<file path="src/rtl/instr_fetch_queue.sv">
// Fetch-to-decode instruction queue: circular buffer of (pc, instr) pairs
// with MIPS field split, immediate extension and jump target of the head.
//
// Ports:
//   clk, reset_n            clock, async active-low reset
//   flush                   sync clear of all entries (push/pop ignored)
//   in_valid/in_ready       fetch push handshake, in_instr/in_pc payload
//   out_valid/out_ready     decode pop handshake
//   ext_op                  imm32 mode: 00 zero, 01 sign, 10 lui, 11 zero
//   out_instr/out_pc        head entry (zero when empty)
//   op..addr26              head instruction fields (zero when empty)
//   imm32, jtarget          extended immediate, jump target of head
//   count                   current occupancy
module instr_fetch_queue #(
  parameter int DEPTH = 4,
  parameter int PC_W  = 32,
  parameter int CNT_W = $clog2(DEPTH) + 1
) (
  input  logic             clk,
  input  logic             reset_n,
  input  logic             flush,
  input  logic             in_valid,
  output logic             in_ready,
  input  logic [31:0]      in_instr,
  input  logic [PC_W-1:0]  in_pc,
  output logic             out_valid,
  input  logic             out_ready,
  input  logic [1:0]       ext_op,
  output logic [31:0]      out_instr,
  output logic [PC_W-1:0]  out_pc,
  output logic [5:0]       op,
  output logic [4:0]       rs,
  output logic [4:0]       rt,
  output logic [4:0]       rd,
  output logic [4:0]       shamt,
  output logic [5:0]       funct,
  output logic [15:0]      imm16,
  output logic [25:0]      addr26,
  output logic [31:0]      imm32,
  output logic [PC_W-1:0]  jtarget,
  output logic [CNT_W-1:0] count
);

  localparam int AW = $clog2(DEPTH);

  localparam logic [CNT_W-1:0] FULL =
    CNT_W'(DEPTH);

  // Bits of pc+4 kept in a jump target.
  localparam logic [PC_W-1:0] HI_MASK =
    ~PC_W'(28'hFFF_FFFF);

  typedef struct packed {
    logic [31:0]     instr;
    logic [PC_W-1:0] pc;
  } entry_t;

  entry_t           r_mem [DEPTH];
  logic [AW-1:0]    r_rd_ptr;
  logic [AW-1:0]    r_wr_ptr;
  logic [CNT_W-1:0] r_count;

  logic             w_push;
  logic             w_pop;
  logic             w_valid;
  entry_t           w_head;
  logic [PC_W-1:0]  w_pc4;
  logic [CNT_W-1:0] w_count_nx;

  assign in_ready  = (r_count != FULL);
  assign w_valid   = (r_count != '0);
  assign out_valid = w_valid;
  assign count     = r_count;

  assign w_push = in_valid & in_ready & ~flush;
  assign w_pop  = w_valid & out_ready & ~flush;

  always_comb begin
    w_count_nx = r_count;
    unique case ({w_push, w_pop})
      2'b10:   w_count_nx = r_count + 1'b1;
      2'b01:   w_count_nx = r_count - 1'b1;
      default: w_count_nx = r_count;
    endcase
  end

  always_ff @(posedge clk or negedge reset_n) begin
    if (!reset_n) begin
      r_rd_ptr <= '0;
      r_wr_ptr <= '0;
      r_count  <= '0;
    end else if (flush) begin
      r_rd_ptr <= '0;
      r_wr_ptr <= '0;
      r_count  <= '0;
    end else begin
      if (w_push) r_wr_ptr <= r_wr_ptr + 1'b1;
      if (w_pop)  r_rd_ptr <= r_rd_ptr + 1'b1;
      r_count <= w_count_nx;
    end
  end

  // Storage carries no reset; stale slots are never visible.
  always_ff @(posedge clk) begin
    if (w_push) begin
      r_mem[r_wr_ptr].instr <= in_instr;
      r_mem[r_wr_ptr].pc    <= in_pc;
    end
  end

  // Empty queue presents an all-zero NOP bubble.
  assign w_head = w_valid ? r_mem[r_rd_ptr] : '0;

  assign out_instr = w_head.instr;
  assign out_pc    = w_head.pc;
  assign op        = w_head.instr[31:26];
  assign rs        = w_head.instr[25:21];
  assign rt        = w_head.instr[20:16];
  assign rd        = w_head.instr[15:11];
  assign shamt     = w_head.instr[10:6];
  assign funct     = w_head.instr[5:0];
  assign imm16     = w_head.instr[15:0];
  assign addr26    = w_head.instr[25:0];

  always_comb begin
    imm32 = {16'b0, imm16};
    unique case (ext_op)
      2'b01:   imm32 = {{16{imm16[15]}}, imm16};
      2'b10:   imm32 = {imm16, 16'b0};
      default: imm32 = {16'b0, imm16};
    endcase
  end

  // Carry out of pc+4 falls off the PC_W-bit sum.
  assign w_pc4   = out_pc + PC_W'(4);
  assign jtarget = (w_pc4 & HI_MASK)
                 | PC_W'({addr26, 2'b00});

endmodule
</file>
<file path="config.mk">
export PLATFORM = asap7
export DESIGN_NAME = instr_fetch_queue
export DESIGN_NICKNAME = d
export VERILOG_FILES = /design/src/rtl/instr_fetch_queue.sv
export SDC_FILE = /design/constraint.sdc
export NUM_CORES = 1
export LEC_CHECK = 0
export BUFFER_PORTS_ARGS = -buffer_cell BUFx4_ASAP7_75t_R
export CORE_UTILIZATION = 40
export CORNER = BC
export CTS_CLUSTER_SIZE = 16
export DETAILED_ROUTE_END_ITERATION = 8
export GPL_TIMING_DRIVEN = 0
export HOLD_SLACK_MARGIN = 5.0
export MAX_ROUTING_LAYER = M5
export RECOVER_POWER = 25
export SLEW_MARGIN = 0
export SYNTH_ARGS = -nofsm -noshare
export SYNTH_HDL_FRONTEND = slang
export SYNTH_SLANG_ARGS = --single-unit
</file>
<file path="constraint.sdc">
# times in ps, capacitances in fF
create_clock -name clk -period 460 [get_ports clk]
set_input_delay 92 -clock clk [delete_from_list [all_inputs] [get_ports clk]]
set_output_delay 92 -clock clk [all_outputs]
set_load 0.5 [all_outputs]
</file>
# Yosys cells after proc, flatten, opt, wreduce, memory -nomap -nowiden
# Memory sizes are Yosys's and may differ from the RTL's.
# Cells that the tools add are included.
[word_totals]
reg_bits = 7
ramBits = 256
in_bits = 71
out_inout_bits = 207
elab_cells = 34
mem_count = 1
[memory_table]
columns = ["name", "words", "width", "read_ports", "rd_clocked_by_memory_dff", "write_ports", "line_no", "text"]
rows = [
  ["r_mem", 4, 64, 1, 0, 1, "58", "entry_t r_mem [DEPTH];"],
]
[classes]
add_sub_neg = 5
eq_ne = 5
n_mux = 10
bitwise = 6
reduce_logical = 4
[ops]
columns = ["cell", "n"]
rows = [
  ["$mux W64", 1],
  ["$pmux W32 S2", 1],
  ["$add A32 B3 Y32 const B", 1],
  ["$or A32 B28 Y32", 1],
  ["$mux W2", 4],
  ["$pmux W3 S2", 1],
  ["$reduce_bool A3 Y1", 2],
  ["$add A2 B1 Y2 const B", 2],
  ["$and A1 B1 Y1", 4],
  ["$eq A2 B1 Y1 const B", 2],
  ["$eq A2 B2 Y1 const B", 2],
  ["$reduce_bool A2 Y1", 2],
  ["$add A3 B1 Y3 const B", 1],
  ["$mux W3", 1],
  ["$ne A3 B3 Y1 const B", 1],
  ["$sub A3 B1 Y3 const B", 1],
  ["$mux W1", 2],
  ["$not A1 Y1", 1],
]

# Depth between registers and ports, before layout
# Gate-level depths: netlist of run 1.
[depth]
ltp_word = 6
ltp_mapped = 10
ltp_nobuf = 7

# Worst setup path after synthesis of run 1
# No wires, ideal clock.
[synth_timing]
kind = "reg2out"
start = "register r_rd_ptr[0]"
end = "output jtarget[18]"
arrival_time_ps = 237.2
t_required_ps = 368.0
path_slack_ps = 130.8
stages_incl_launch_ff = 11
n_path_buf = 7
path_cell_list = "DFFASRHQNx1 -> BUFx6f -> BUFx12f -> BUFx4f -> BUFx4f -> BUFx3 -> BUFx2 -> NAND2x1 -> OA211x2 -> OA21x2 -> BUFx2"
[synth_between]
elab_chain_len = 3
[synth_rtl]
columns = ["item", "line_no", "text"]
rows = [
  ["start, declared", "59", "logic [AW-1:0] r_rd_ptr;"],
  ["start signal, assigned", "98", "if (w_pop) r_rd_ptr <= r_rd_ptr + 1'b1;"],
  ["$mem_v2 Z4 W64", "-", ""],
  ["$mux W64", "112", "assign w_head = w_valid ? r_mem[r_rd_ptr] : '0;"],
  ["named net addr26[16]", "38", "output logic [25:0] addr26,"],
  ["$or A32 B28 Y32", "137", "| PC_W'({addr26, 2'b00});"],
  ["end, declared", "40", "output logic [PC_W-1:0] jtarget,"],
]
# The timed path passes the listed nets, and every way through them passes these cells.

# Worst setup path after layout of run 1
[layout_timing]
start = "register r_rd_ptr[1]"
end = "output out_instr[25]"
[layout_between]
elab_chain_len = 2
[layout_rtl]
columns = ["item", "line_no", "text"]
rows = [
  ["$mem_v2 Z4 W64", "-", ""],
  ["$mux W64", "112", ""],
  ["end, declared", "29", "output logic [31:0] out_instr,"],
]
# Every way passes these cells.

==> results of run 1 <==
[worst max-delay path by stage]
stage,end,startpoint
4_1_cts,jtarget[25],r_rd_ptr[1]
3_3_place_gp,out_instr[18],r_rd_ptr[0]
3_5_place_dp,out_instr[18],r_rd_ptr[0]
2_1_floorplan,jtarget[18],r_rd_ptr[0]
5_1_grt,out_instr[25],r_rd_ptr[1]
6_report,out_instr[25],r_rd_ptr[1]
[cells by family after synthesis]
| logic type | count (synthesis) | share of synthesized area [%] |
|---|---|---|
| compound gates | 477 | 25.0 |
| simple gates | 448 | 21.2 |
| buf+inv | 336 | 11.7 |
| flops | 263 | 41.4 |
| xor+xnor | 8 | 0.702 |
| other cells | 2 | 0.0468 |
[synthesized netlist by cell type, types with 10 or more instances]
cell / count / area [sq um]
AO21x1_ASAP7_75t_R: 286 / 25.0
NOR2x1_ASAP7_75t_R: 264 / 23.1
DFFHQNx1_ASAP7_75t_R: 256 / 74.6
BUFx2_ASAP7_75t_R: 165 / 12.0
INVx1_ASAP7_75t_R: 124 / 5.42
NAND2x1_ASAP7_75t_R: 120 / 10.5
OA211x2_ASAP7_75t_R: 117 / 13.6
OA21x2_ASAP7_75t_R: 54 / 5.51
BUFx3_ASAP7_75t_R: 41 / 3.59
AND2x2_ASAP7_75t_R: 34 / 2.97
OAI21x1_ASAP7_75t_R: 11 / 1.28
OR2x2_ASAP7_75t_R: 10 / 0.875
[power by group through the flow]
stage          Sequential, mW  Clock, mW  Combinational [mW]
2_1_floorplan            1.64          0                1.53
6_report                 1.63      0.716                2.36
4_1_cts                  1.63      0.722                2.38
3_5_place_dp             1.66          0                2.37
5_1_grt                  1.65      0.747                2.48
3_3_place_gp             1.66          0                2.36
[stage by stage]
step / hold slack, ps / cell area, sq um / worst slack, ps / util, % / std cells
2_1_floorplan: 46.9 / 187 / 131 / - / 1541
3_3_place_gp: 48.5 / 220 / 84.4 / 47.8 / 1973
3_5_place_dp: 48.2 / 220 / 84.5 / 47.8 / 1973
4_1_cts: 19.4 / 227 / 12.6 / 49.3 / 1998
5_1_grt: 17.5 / 226 / 0.761 / 49.2 / 1998
6_report: 21.8 / 226 / 14.4 / 49.2 / 1998
[routing by layer]
| layer | wire length (um) | track usage (%) |
|---|---|---|
| M6 | 0 | - |
| M5 | 142 | 1.82 |
| M2 | 2170 | 26.5 |
| M7 | 0 | - |
| M4 | 455 | 2.46 |
| M3 | 2220 | 20.0 |
[registers in the layout (all words and copies together) (netlist names)]
name / count
r_wr_ptr: 2
r_rd_ptr: 2
r_mem: 256
count: 3
[placed cells by master, fill, tap and decap left out, drive strengths merged]
| cell type | instances |
|---|---|
| BUF | 509 |
| AO21 | 286 |
| NOR2 | 265 |
| DFFHQN | 256 |
| INV | 125 |
| NAND2 | 121 |
| OA211 | 117 |
| OA21 | 54 |
| AND2 | 34 |
| OAI21 | 11 |
| OR2 | 10 |
| AND3 | 8 |
| XNOR2 | 8 |
| DFFASRHQN | 7 |
| TIEHI | 7 |
| AOI21 | 3 |
| AND5 | 3 |
| OA22 | 3 |
| AND4 | 3 |
| OR3 | 3 |
| TIELO | 2 |
| NAND3 | 1 |
| AO33 | 1 |
| OA222 | 1 |
| AO222 | 1 |
| CKINVDC | 1 |
[worst max-delay path: cells and delay by family, from the launching register on]
| family | cells | cell delay [ps] |
|---|---|---|
| buf+inv | 8 | 178 |
| compound gates | 2 | 55 |
| flops | 1 | 47 |
[cell type report]
| class | instances | area (sq um) | area share [%] |
|---|---|---|---|
| tie cells | 9 | 0.394 | 0.174 |
| flip-flops and latches | 263 | 77.3 | 34.2 |
| clock buffers | 24 | 6.52 | 2.88 |
| multi-input cells | 933 | 87.5 | 38.7 |
| clock inverters | 1 | 0.350 | 0.155 |
| inverters | 125 | 5.50 | 2.43 |
| repair buffers | 274 | 28.0 | 12.4 |
| well taps | 158 | 4.61 | 2.04 |
| plain buffers | 211 | 16.1 | 7.13 |
==> summary.txt, run 1 <==
Setup path
  • Cell repeated most along the worst path: BUFx2_ASAP7_75t_R
  • Worst-path fanout max: 10
  • Data required time of the worst path: around 370 ps
  • Slowest CP cell: DFFASRHQNx1_ASAP7_75t_R
  • Type of element launching the critical path: flip-flop
  • Capturing point of the worst reg2reg path: r_mem[2][38]
  • Sequence of cells on the critical path: INVx1 -> BUFx2 -> BUFx2 -> BUFx2 -> BUFx2 -> BUFx2 -> OA211x2 -> OA21x2 -> BUFx2 -> BUFx4
  • Critical Path Max Stage Delay: approximately 47 ps
  • Source of the worst register-to-register timing path: count[1]
  • Slack of the worst reg-to-reg path: roughly 190 ps
  • Type of the setup path with the least slack: reg2out
  • Cell depth of the worst flop-to-flop path: 9
  • Data arrival time at the worst-slack endpoint: between 300 and 400 ps
  • Crit. End Element: primary output

Final layout
  • Number of nets in the finished design: 1908
  • Filler cell count: about 2500
  • Area growth from synthesis to final layout: 21.1%
  • Fraction of layout instances using a drive strength above 1: between 40 and 50%
  • Antenna cells: 0

STA
  • Transition at the pin with the smallest max-transition slack: 67.9 ps
  • Number of max-slew violations in the final report: 0
  • F_max: about 2200 MHz
  • Unrepaired setup endpoints after global routing: no
  • Largest clock skew in the final design: between 6 and 7 ps
  • Worst-case headroom to the max-slew limit: about four fifths
  • Finish-stage setup viols: 0
  • Fraction of the cycle the final worst path needs: 96.9%
  • Period minus WS final: between 400 and 500 ps
  • Accumulated negative setup slack: 0 ps
  • Final Hold Violating Endpoints: 0

Clock network
  • Later-pin clock latency in the skew report: approximately 67 ps
  • Worst-path clk slew: about 12 ps
  • Clock tree from TritonCTS: built
  • # H-tree levels: 1
  • # hold bufs at CTS: 0
  • Bufs on Longest Clock Path: 3
  • Clock tree sinks: between 200 and 300
  • Number of post-CTS setup repair buffers: 0
  • CTS root buf: BUFx8_ASAP7_75t_R
  • Clock buffer count from CTS: 20
  • PostCTS Resize Cnt: 0

Power and ir drop
  • Leakage power of the design: about 150 nW
  • Share of power burned in the clock network: roughly 15%
  • Total Power: 4.71 mW
  • Switching pwr: about 1.5 mW
  • Pwr per Cell Area: around 21000 nW/um^2
  • Total internal power: between 3 and 4 mW
  • Switching power as a share of total power: between 30% and 40%
  • Logic gate share of total power: about half
  • Worst vdd ir: 7510 uV
  • Power share of the sequential group: between 30% and 40%

Detailed routing
  • Antenna-violating nets left: 0
  • First-iteration detailed-routing DRC count: between 300 and 400
  • Routed wire length: ~5000 um
  • Number of detailed-routing iterations run before antenna repair: 4
  • Vias: 14081
  • Average wire per cell in the routed design: 2.50 um
  • Drc violations: 0
  • Ratio of routed vias to standard cells: 7.05

Die
  • Die Wd: between 20 and 25 um
  • Effective utilization at floorplan: 40.7%
  • Count of pins on the block boundary: roughly 280
  • Area of the placeable core: approximately 460 sq um
  • DIE AREA: 558 sq um
  • Number of core rows: between 70 and 80
  • Height of the die: around 24 um

Synth
  • Post-synthesis instance area: around 190 sq um
  • Number of distinct library cells after synthesis: 34
  • Top_reg_cell synth: DFFHQNx1_ASAP7_75t_R
  • Proportion of synthesized flip-flops having asynchronous set or reset: around 2.7%
  • Post-synthesis sequential element count: roughly 260
  • Share of synthesized area occupied by flip-flops and latches: roughly two fifths
  • Synth Instances: around 1500
  • Count of synthesis-stage warnings from yosys: 1
  • Post-Synthesis Mean Instance Area: 0.122 sq um

Outcome
  • Result of the run: completed

Placement
  • IO Port Bufs: about 270
  • HPWL Detailed: about 3600 um
  • Weighted congestion at the end of routability-driven global placement: approximately 0.6

Flow run
  • Number of maximum-capacitance violations: 0

Global route
  • Largest net degree at the start of global routing: 18
  • Number of global-route vias before repair: 12679
  • Global-route wire length before repair: between 7000 and 8000 um
  • Overflow left after global routing: 0
  • Overall Global Routing Usage: a little over an eighth

Min path
  • Hold Path Class: in2async
No activity file was read; power rests on OpenSTA's default activity.
==> run 2, diff against run 1 <==
Settings changed: BUFFER_PORTS_ARGS -buffer_cell BUFx4_ASAP7_75t_R to -buffer_cell BUFx2_ASAP7_75t_R, CORE_MARGIN from default to 2.5, CORE_UTILIZATION 40 to 61, PLACE_DENSITY from default to 0.88.
==> summary.txt, run 2 (synthesis results as in run 1) <==
Outcome
  • Result of the run: completed

Placement
  • HPWL Detailed: 3690 um (+1.7%)
  • IO Port Bufs: 274 (unchanged)
  • Weighted congestion at the end of routability-driven global placement: 0.639 (+5.6%)

STA
  • Unrepaired setup endpoints after global routing: no
  • Largest clock skew in the final design: 4.27 ps (-2.43 ps)
  • Transition at the pin with the smallest max-transition slack: 65.7 ps (-2.18 ps)
  • Period minus WS final: 451 ps (+5.53 ps)
  • Fraction of the cycle the final worst path needs: 98.1% (+1.2 points)
  • Number of max-slew violations in the final report: 0 (unchanged)
  • Accumulated negative setup slack: 0 ps (unchanged)
  • Worst-case headroom to the max-slew limit: 79.5% (+0.68 points)
  • Final Hold Violating Endpoints: 0 (unchanged)
  • F_max: 2220 MHz (-1.2%)
  • Finish-stage setup viols: 0 (unchanged)

Power and ir drop
  • Worst vdd ir: 5280 uV (-30%)
  • Total Power: 4.44 mW (-5.7%)
  • Leakage power of the design: 137 nW (-6.4%)
  • Pwr per Cell Area: 20400 nW/um^2 (-1.9%)

Global route
  • Global-route wire length before repair: 7220 um (-1.4%)
  • Largest net degree at the start of global routing: 15 (-3)
  • Overflow left after global routing: 0 (unchanged)
  • Overall Global Routing Usage: 14.3% (+0.79 points)
  • Number of global-route vias before repair: 12764 (+0.67%)

Final layout
  • Final standard cell utilization of the core: 72.2% (+23 points)
  • Filler cell count: 1608 (-36%)
  • Antenna cells: 0 (unchanged)
  • Area of the multi-input gates: 87.5 sq um (unchanged)
  • Fraction of layout instances using a drive strength above 1: 41.0% (+0.74 points)
  • Highest-count cells in the layout ignoring fill and taps: BUFx2_ASAP7_75t_R, AO21x1_ASAP7_75t_R, NOR2x1_ASAP7_75t_R
  • FF/Latch Area: 77.3 sq um (unchanged)
  • Area growth from synthesis to final layout: 16.4%
  • Register with the most flip-flops: r_mem
  • Flip-flop count of the largest register, all copies and words added: 256 (unchanged)
  • Commonest non-fill, non-tap cell in the layout: BUFx2_ASAP7_75t_R
  • Number of nets in the finished design: 1917 (+0.47%)

Setup path
  • Cell depth of the worst flop-to-flop path: 9 (unchanged)
  • Crit. End Element: primary output
  • Worst-path fanout max: 10 (unchanged)
  • Type of element launching the critical path: flip-flop
  • Type of the setup path with the least slack: reg2out
  • Slack of the worst reg-to-reg path: 193 ps (+2 ps)
  • Source of the worst register-to-register timing path: count[1]
  • Data arrival time at the worst-slack endpoint: 359 ps (+6 ps)
  • Data required time of the worst path: 368 ps (about the same)
  • Capturing point of the worst reg2reg path: r_mem[3][56]

Clock network
  • Clock tree from TritonCTS: built
  • Clock buffer count from CTS: 29 (+45%)
  • Worst-path clk slew: 12 ps (about the same)
  • # hold bufs at CTS: 0 (unchanged)
  • # H-tree levels: 1 (unchanged)
  • Clock tree sinks: 263 (unchanged)
  • Later-pin clock latency in the skew report: 75 ps (+7 ps)
  • Bufs on Longest Clock Path: 3 (unchanged)
  • CTS root buf: BUFx4_ASAP7_75t_R

Detailed routing
  • Drc violations: 0 (unchanged)
  • Antenna-violating nets left: 0 (unchanged)
  • M2 layer wirelength in the final routing: 1740 um (-20%)
  • Routed wire length: 4860 um (-2.7%)
  • Ratio of routed vias to standard cells: 7.18 (+1.9%)
  • Number of detailed-routing iterations run before antenna repair: 4 (unchanged)
  • Average wire per cell in the routed design: 2.44 um (-2.4%)
  • M3 wire length: 2210 um (-0.72%)
  • First-iteration detailed-routing DRC count: 338 (+12%)
  • M4 layer wire length in the routed design: 667 um (+47%)
  • Vias: 14300 (+1.6%)

Die
  • Effective utilization at floorplan: 62.0% (+21 points)
  • Number of core rows: 64 (-19%)
  • Count of pins on the block boundary: 278 (unchanged)
  • Height of the die: 22.5 um (-4.7%)
  • Area of the placeable core: 301 sq um (-34%)
  • DIE AREA: 506 sq um (-9.2%)
  • Die Wd: 22.5 um (-4.7%)

Min path
  • Hold Path Class: in2async

Flow run
  • Number of maximum-capacitance violations: 0 (unchanged)
-- run 2: changes by cell type in the layout (fill, tap and decap cells not counted), sizes merged --
cell     previous run  this run
INV               125       127
CKINVDC             1         0
BUF               509       531
-- run 2: worst max-delay path: stages, from the launching register on --
cell	delay, ps
DFFASRHQNx1_ASAP7_75t_R	52
BUFx6f_ASAP7_75t_R	23
BUFx12f_ASAP7_75t_R	18
BUFx4f_ASAP7_75t_R	20
BUFx4f_ASAP7_75t_R	22
BUFx2_ASAP7_75t_R	29
BUFx2_ASAP7_75t_R	31
OA211x2_ASAP7_75t_R	25
OA21x2_ASAP7_75t_R	21
BUFx2_ASAP7_75t_R	15
BUFx2_ASAP7_75t_R	13
-- run 2: worst max-delay path by stage --
stage / start / end / slack [ps] / depth (start not counted)
floorplan: r_rd_ptr[0] / jtarget[18] / 131 / 10
global placement: r_rd_ptr[0] / out_instr[18] / 93 / 11
detailed placement: r_rd_ptr[0] / jtarget[18] / 92 / 11
CTS: r_rd_ptr[0] / jtarget[18] / 12 / 11
global route: r_rd_ptr[0] / rt[1] / 0.2 / 10
finish: r_rd_ptr[0] / out_instr[17] / 9 / 10
-- run 2: area by class of cell --
| cell class | instances | share of cell area, % |
|---|---|---|
| inverters | 125 | 2.53 |
| plain buffers | 211 | 7.43 |
| clock buffers | 46 | 3.12 |
| multi-input cells | 933 | 40.2 |
| well taps | 128 | 1.72 |
| repair buffers | 274 | 9.18 |
| tie cells | 9 | 0.181 |
| flip-flops and latches | 263 | 35.5 |
| clock inverters | 2 | 0.0670 |
-- run 2: through the flow --
step | hold WS, ps | cells | instance area, sq um | setup WS [ps]
floorplan | 46.9 | 1541 | 187 | 131
global placement | 48.2 | 1943 | 211 | 93.2
detailed placement | 48.2 | 1943 | 211 | 92.0
global route | 8.38 | 1991 | 218 | 0.160
finish | 12.9 | 1991 | 218 | 8.84
CTS | 11.1 | 1991 | 218 | 11.7
-- run 2: power by group --
group / internal, mW / leakage (nW) / switching, mW / total, mW
Sequential: 1.39 / 38.9 / 0.246 / 1.63
Combinational: 1.23 / 91.9 / 0.910 / 2.14
Clock: 0.362 / 5.73 / 0.304 / 0.666
-- run 2: repair_timing --
action / CTS / global route
endpoints found under the hold margin: 0 / 0
gates resized for setup: 0 / 2
setup buffers: 0 / 0
setup endpoints to repair: 0 / 11
-- run 2: routing by layer --
metal / up-vias / track usage (%) / part of all wire, %
M2: 7480 / 25.1 / 36
M4: 178 / 3.60 / 14
M7: - / - / 0
M1: 5525 / - / -
M3: 1117 / 21.7 / 45
M5: 0 / 3.21 / 5.1
M6: 0 / - / 0
==> run 3, diff against run 2 <==
Settings changed: CORE_MARGIN 2.5 to 1.5, CORE_UTILIZATION 61 to 50, PLACE_DENSITY 0.88 to 0.74.
==> summary.txt, run 3 (synthesis results as in run 1) <==
STA
  • Unrepaired setup endpoints after global routing: no
  • Finish-stage setup viols: 0 (unchanged)
  • Fraction of the cycle the final worst path needs: 97.1% (-0.97 points)
  • Accumulated negative setup slack: 0 ps (unchanged)
  • Slack of the critical path: 13.3 ps (+4.47 ps)
  • Transition at the pin with the smallest max-transition slack: 62.5 ps (-3.24 ps)
  • Largest clock skew in the final design: 4.97 ps (+0.702 ps)
  • F_max: 2240 MHz (+1.0%)
  • Final Hold Violating Endpoints: 0 (unchanged)
  • Number of max-slew violations in the final report: 0 (unchanged)
  • Worst-case headroom to the max-slew limit: 80.5% (+1.0 points)
  • Period minus WS final: 447 ps (-4.47 ps)

Final layout
  • Register with the most flip-flops: r_mem
  • Filler cell count: 2035 (+27%)
  • Highest-count cells in the layout ignoring fill and taps: BUFx2_ASAP7_75t_R, AO21x1_ASAP7_75t_R, NOR2x1_ASAP7_75t_R
  • Number of nets in the finished design: 1917 (unchanged)
  • Finished layout cell area: 218 sq um (+0.33%)
  • Flip-flop count of the largest register, all copies and words added: 256 (unchanged)
  • Area growth from synthesis to final layout: 16.8%
  • Commonest non-fill, non-tap cell in the layout: BUFx2_ASAP7_75t_R
  • Fraction of layout instances using a drive strength above 1: 41.0% (+0.063 points)
  • Antenna cells: 0 (unchanged)

Power and ir drop
  • Total internal power: 3.00 mW (+0.73%)
  • Power share of the sequential group: 36.7% (about the same)
  • Logic gate share of total power: 47.8% (-0.4 points)
  • Share of power burned in the clock network: 15.5% (+0.5 points)
  • Switching power as a share of total power: 32.5% (-0.34 points)
  • Switching pwr: 1.45 mW (-0.82%)
  • Leakage power of the design: 137 nW (+0.22%)
  • Pwr per Cell Area: 20400 nW/um^2 (-0.10%)
  • Worst vdd ir: 4520 uV (-14%)

Detailed routing
  • Average wire per cell in the routed design: 2.39 um (-1.9%)
  • Antenna-violating nets left: 0 (unchanged)
  • Ratio of routed vias to standard cells: 7.12 (-0.87%)
  • M4 layer wire length in the routed design: 555 um (-17%)
  • First-iteration detailed-routing DRC count: 260 (-23%)
  • M3 wire length: 2210 um (+0.32%)
  • Number of detailed-routing iterations run before antenna repair: 4 (unchanged)
  • Vias: 14289 (-0.077%)
  • Routed wire length: 4800 um (-1.1%)
  • Drc violations: 0 (unchanged)
  • M2 layer wirelength in the final routing: 1850 um (+6.6%)

Setup path
  • Capturing point of the worst reg2reg path: r_mem[0][56]
  • Sequence of cells on the critical path: BUFx6f -> BUFx12f -> BUFx4f -> BUFx4f -> BUFx2 -> BUFx2 -> OA211x2 -> OA21x2 -> BUFx2 -> BUFx2
  • Critical Path Max Stage Delay: 52 ps (about the same)
  • Type of element launching the critical path: flip-flop
  • Source of the worst register-to-register timing path: count[1]
  • Slowest CP cell: DFFASRHQNx1_ASAP7_75t_R
  • Cell repeated most along the worst path: BUFx2_ASAP7_75t_R
  • Slack of the worst reg-to-reg path: 194 ps (about the same)
  • Worst-path fanout max: 10 (unchanged)
  • Crit. End Element: primary output
  • Cell depth of the worst flop-to-flop path: 9 (unchanged)
  • Data arrival time at the worst-slack endpoint: 355 ps (-4 ps)
  • Data required time of the worst path: 368 ps (about the same)
  • Type of the setup path with the least slack: reg2out

Die
  • Count of pins on the block boundary: 278 (unchanged)
  • Effective utilization at floorplan: 50.6% (-11 points)
  • Area of the placeable core: 370 sq um (+23%)
  • Die Wd: 22.3 um (-0.76%)
  • Height of the die: 22.3 um (-0.76%)
  • Number of core rows: 71 (+11%)
  • DIE AREA: 499 sq um (-1.5%)

Placement
  • DP Worst Slack: 89.6 ps (-2.38 ps)
  • Total placed instance area: 211 sq um (+0.19%)
  • HPWL Detailed: 3530 um (-4.2%)
  • IO Port Bufs: 274 (unchanged)
  • Weighted congestion at the end of routability-driven global placement: 0.634 (-0.66%)

Clock network
  • Clock tree sinks: 263 (unchanged)
  • Bufs on Longest Clock Path: 3 (unchanged)
  • Clock tree from TritonCTS: built
  • CTS root buf: BUFx4_ASAP7_75t_R
  • Worst-path clk slew: 12 ps (about the same)
  • Number of post-CTS setup repair buffers: 0 (unchanged)
  • # H-tree levels: 1 (unchanged)
  • Later-pin clock latency in the skew report: 76 ps (about the same)
  • PostCTS Resize Cnt: 0 (unchanged)
  • Clock buffer count from CTS: 30 (+3.4%)
  • # hold bufs at CTS: 0 (unchanged)

Global route
  • Overflow left after global routing: 0 (unchanged)
  • Largest net degree at the start of global routing: 15 (unchanged)
  • Overall Global Routing Usage: 14.5% (+0.12 points)
  • Number of global-route vias before repair: 12905 (+1.1%)
  • Global-route wire length before repair: 7200 um (-0.30%)

Min path
  • Hold Path Class: in2async

Outcome
  • Result of the run: completed

Flow run
  • Number of maximum-capacitance violations: 0 (unchanged)
## run 3: cell types whose count changed in the layout (fill, tap and decap cells not counted)
cell                delta
BUFx4f_ASAP7_75t_R     -6
BUFx2_ASAP7_75t_R      +4
BUFx3_ASAP7_75t_R      +2
BUFx8_ASAP7_75t_R      +2
INVx3_ASAP7_75t_R      -2
BUFx12_ASAP7_75t_R     +1
INVx5_ASAP7_75t_R      +1
## run 3: power by group through the flow
| stage | registers, mW | clock network [mW] | logic (mW) |
|---|---|---|---|
| 2_1_floorplan | 1.64 | 0 | 1.53 |
| 3_3_place_gp | 1.66 | 0 | 2.11 |
| 3_5_place_dp | 1.66 | 0 | 2.13 |
| 4_1_cts | 1.63 | 0.692 | 2.14 |
| 5_1_grt | 1.65 | 0.719 | 2.23 |
| 6_report | 1.63 | 0.691 | 2.13 |
## run 3: area by class of cell
cell class,instances,area [sq um],area share (%)
Timing Repair Buffer,274,20.0,9.15
Inverter,125,5.50,2.52
Tie cell,9,0.394,0.180
Tap cell,142,4.14,1.90
Buffer,210,16.1,7.38
Clock inverter,1,0.102,0.0468
Sequential cell,263,77.3,35.4
Multi-Input combinational cell,933,87.5,40.1
Clock buffer,50,7.17,3.29
## run 3: how the worst max path moves through the flow
stage,from,end,slack (ps),depth (start not counted)
floorplan,r_rd_ptr[0],jtarget[18],131,10
global placement,r_rd_ptr[0],rt[1],91,11
detailed placement,r_rd_ptr[0],out_instr[25],90,11
CTS,r_rd_ptr[0],out_instr[25],9,11
global route,r_rd_ptr[0],rt[4],0.03,10
finish,r_rd_ptr[0],out_instr[19],13,10
## run 3: metal layers
metal | vias to the layer above | global-route usage, % | part of all wire [%]
M5 | 0 | 2.71 | 3.8
M4 | 177 | 3.13 | 12
M6 | 0 | - | 0
M7 | - | - | 0
M2 | 7618 | 26.2 | 39
M1 | 5527 | - | -
M3 | 967 | 22.1 | 46
## run 3: stage by stage
stage / total power [mW] / util (%) / hold slack (ps) / instances
2_1_floorplan: 3.17 / - / 46.9 / 1541
5_1_grt: 4.60 / 59.0 / 8.60 / 2007
4_1_cts: 4.46 / 59.1 / 9.16 / 2008
3_5_place_dp: 3.79 / 57.2 / 48.3 / 1957
3_3_place_gp: 3.77 / 57.2 / 48.4 / 1957
6_report: 4.45 / 59.0 / 12.0 / 2007
## run 3: worst max-delay path: cells and delay by family (launching register included)
family	cells	cell delay [ps]
buf+inv	8	170
flops	1	52
compound gates	2	46
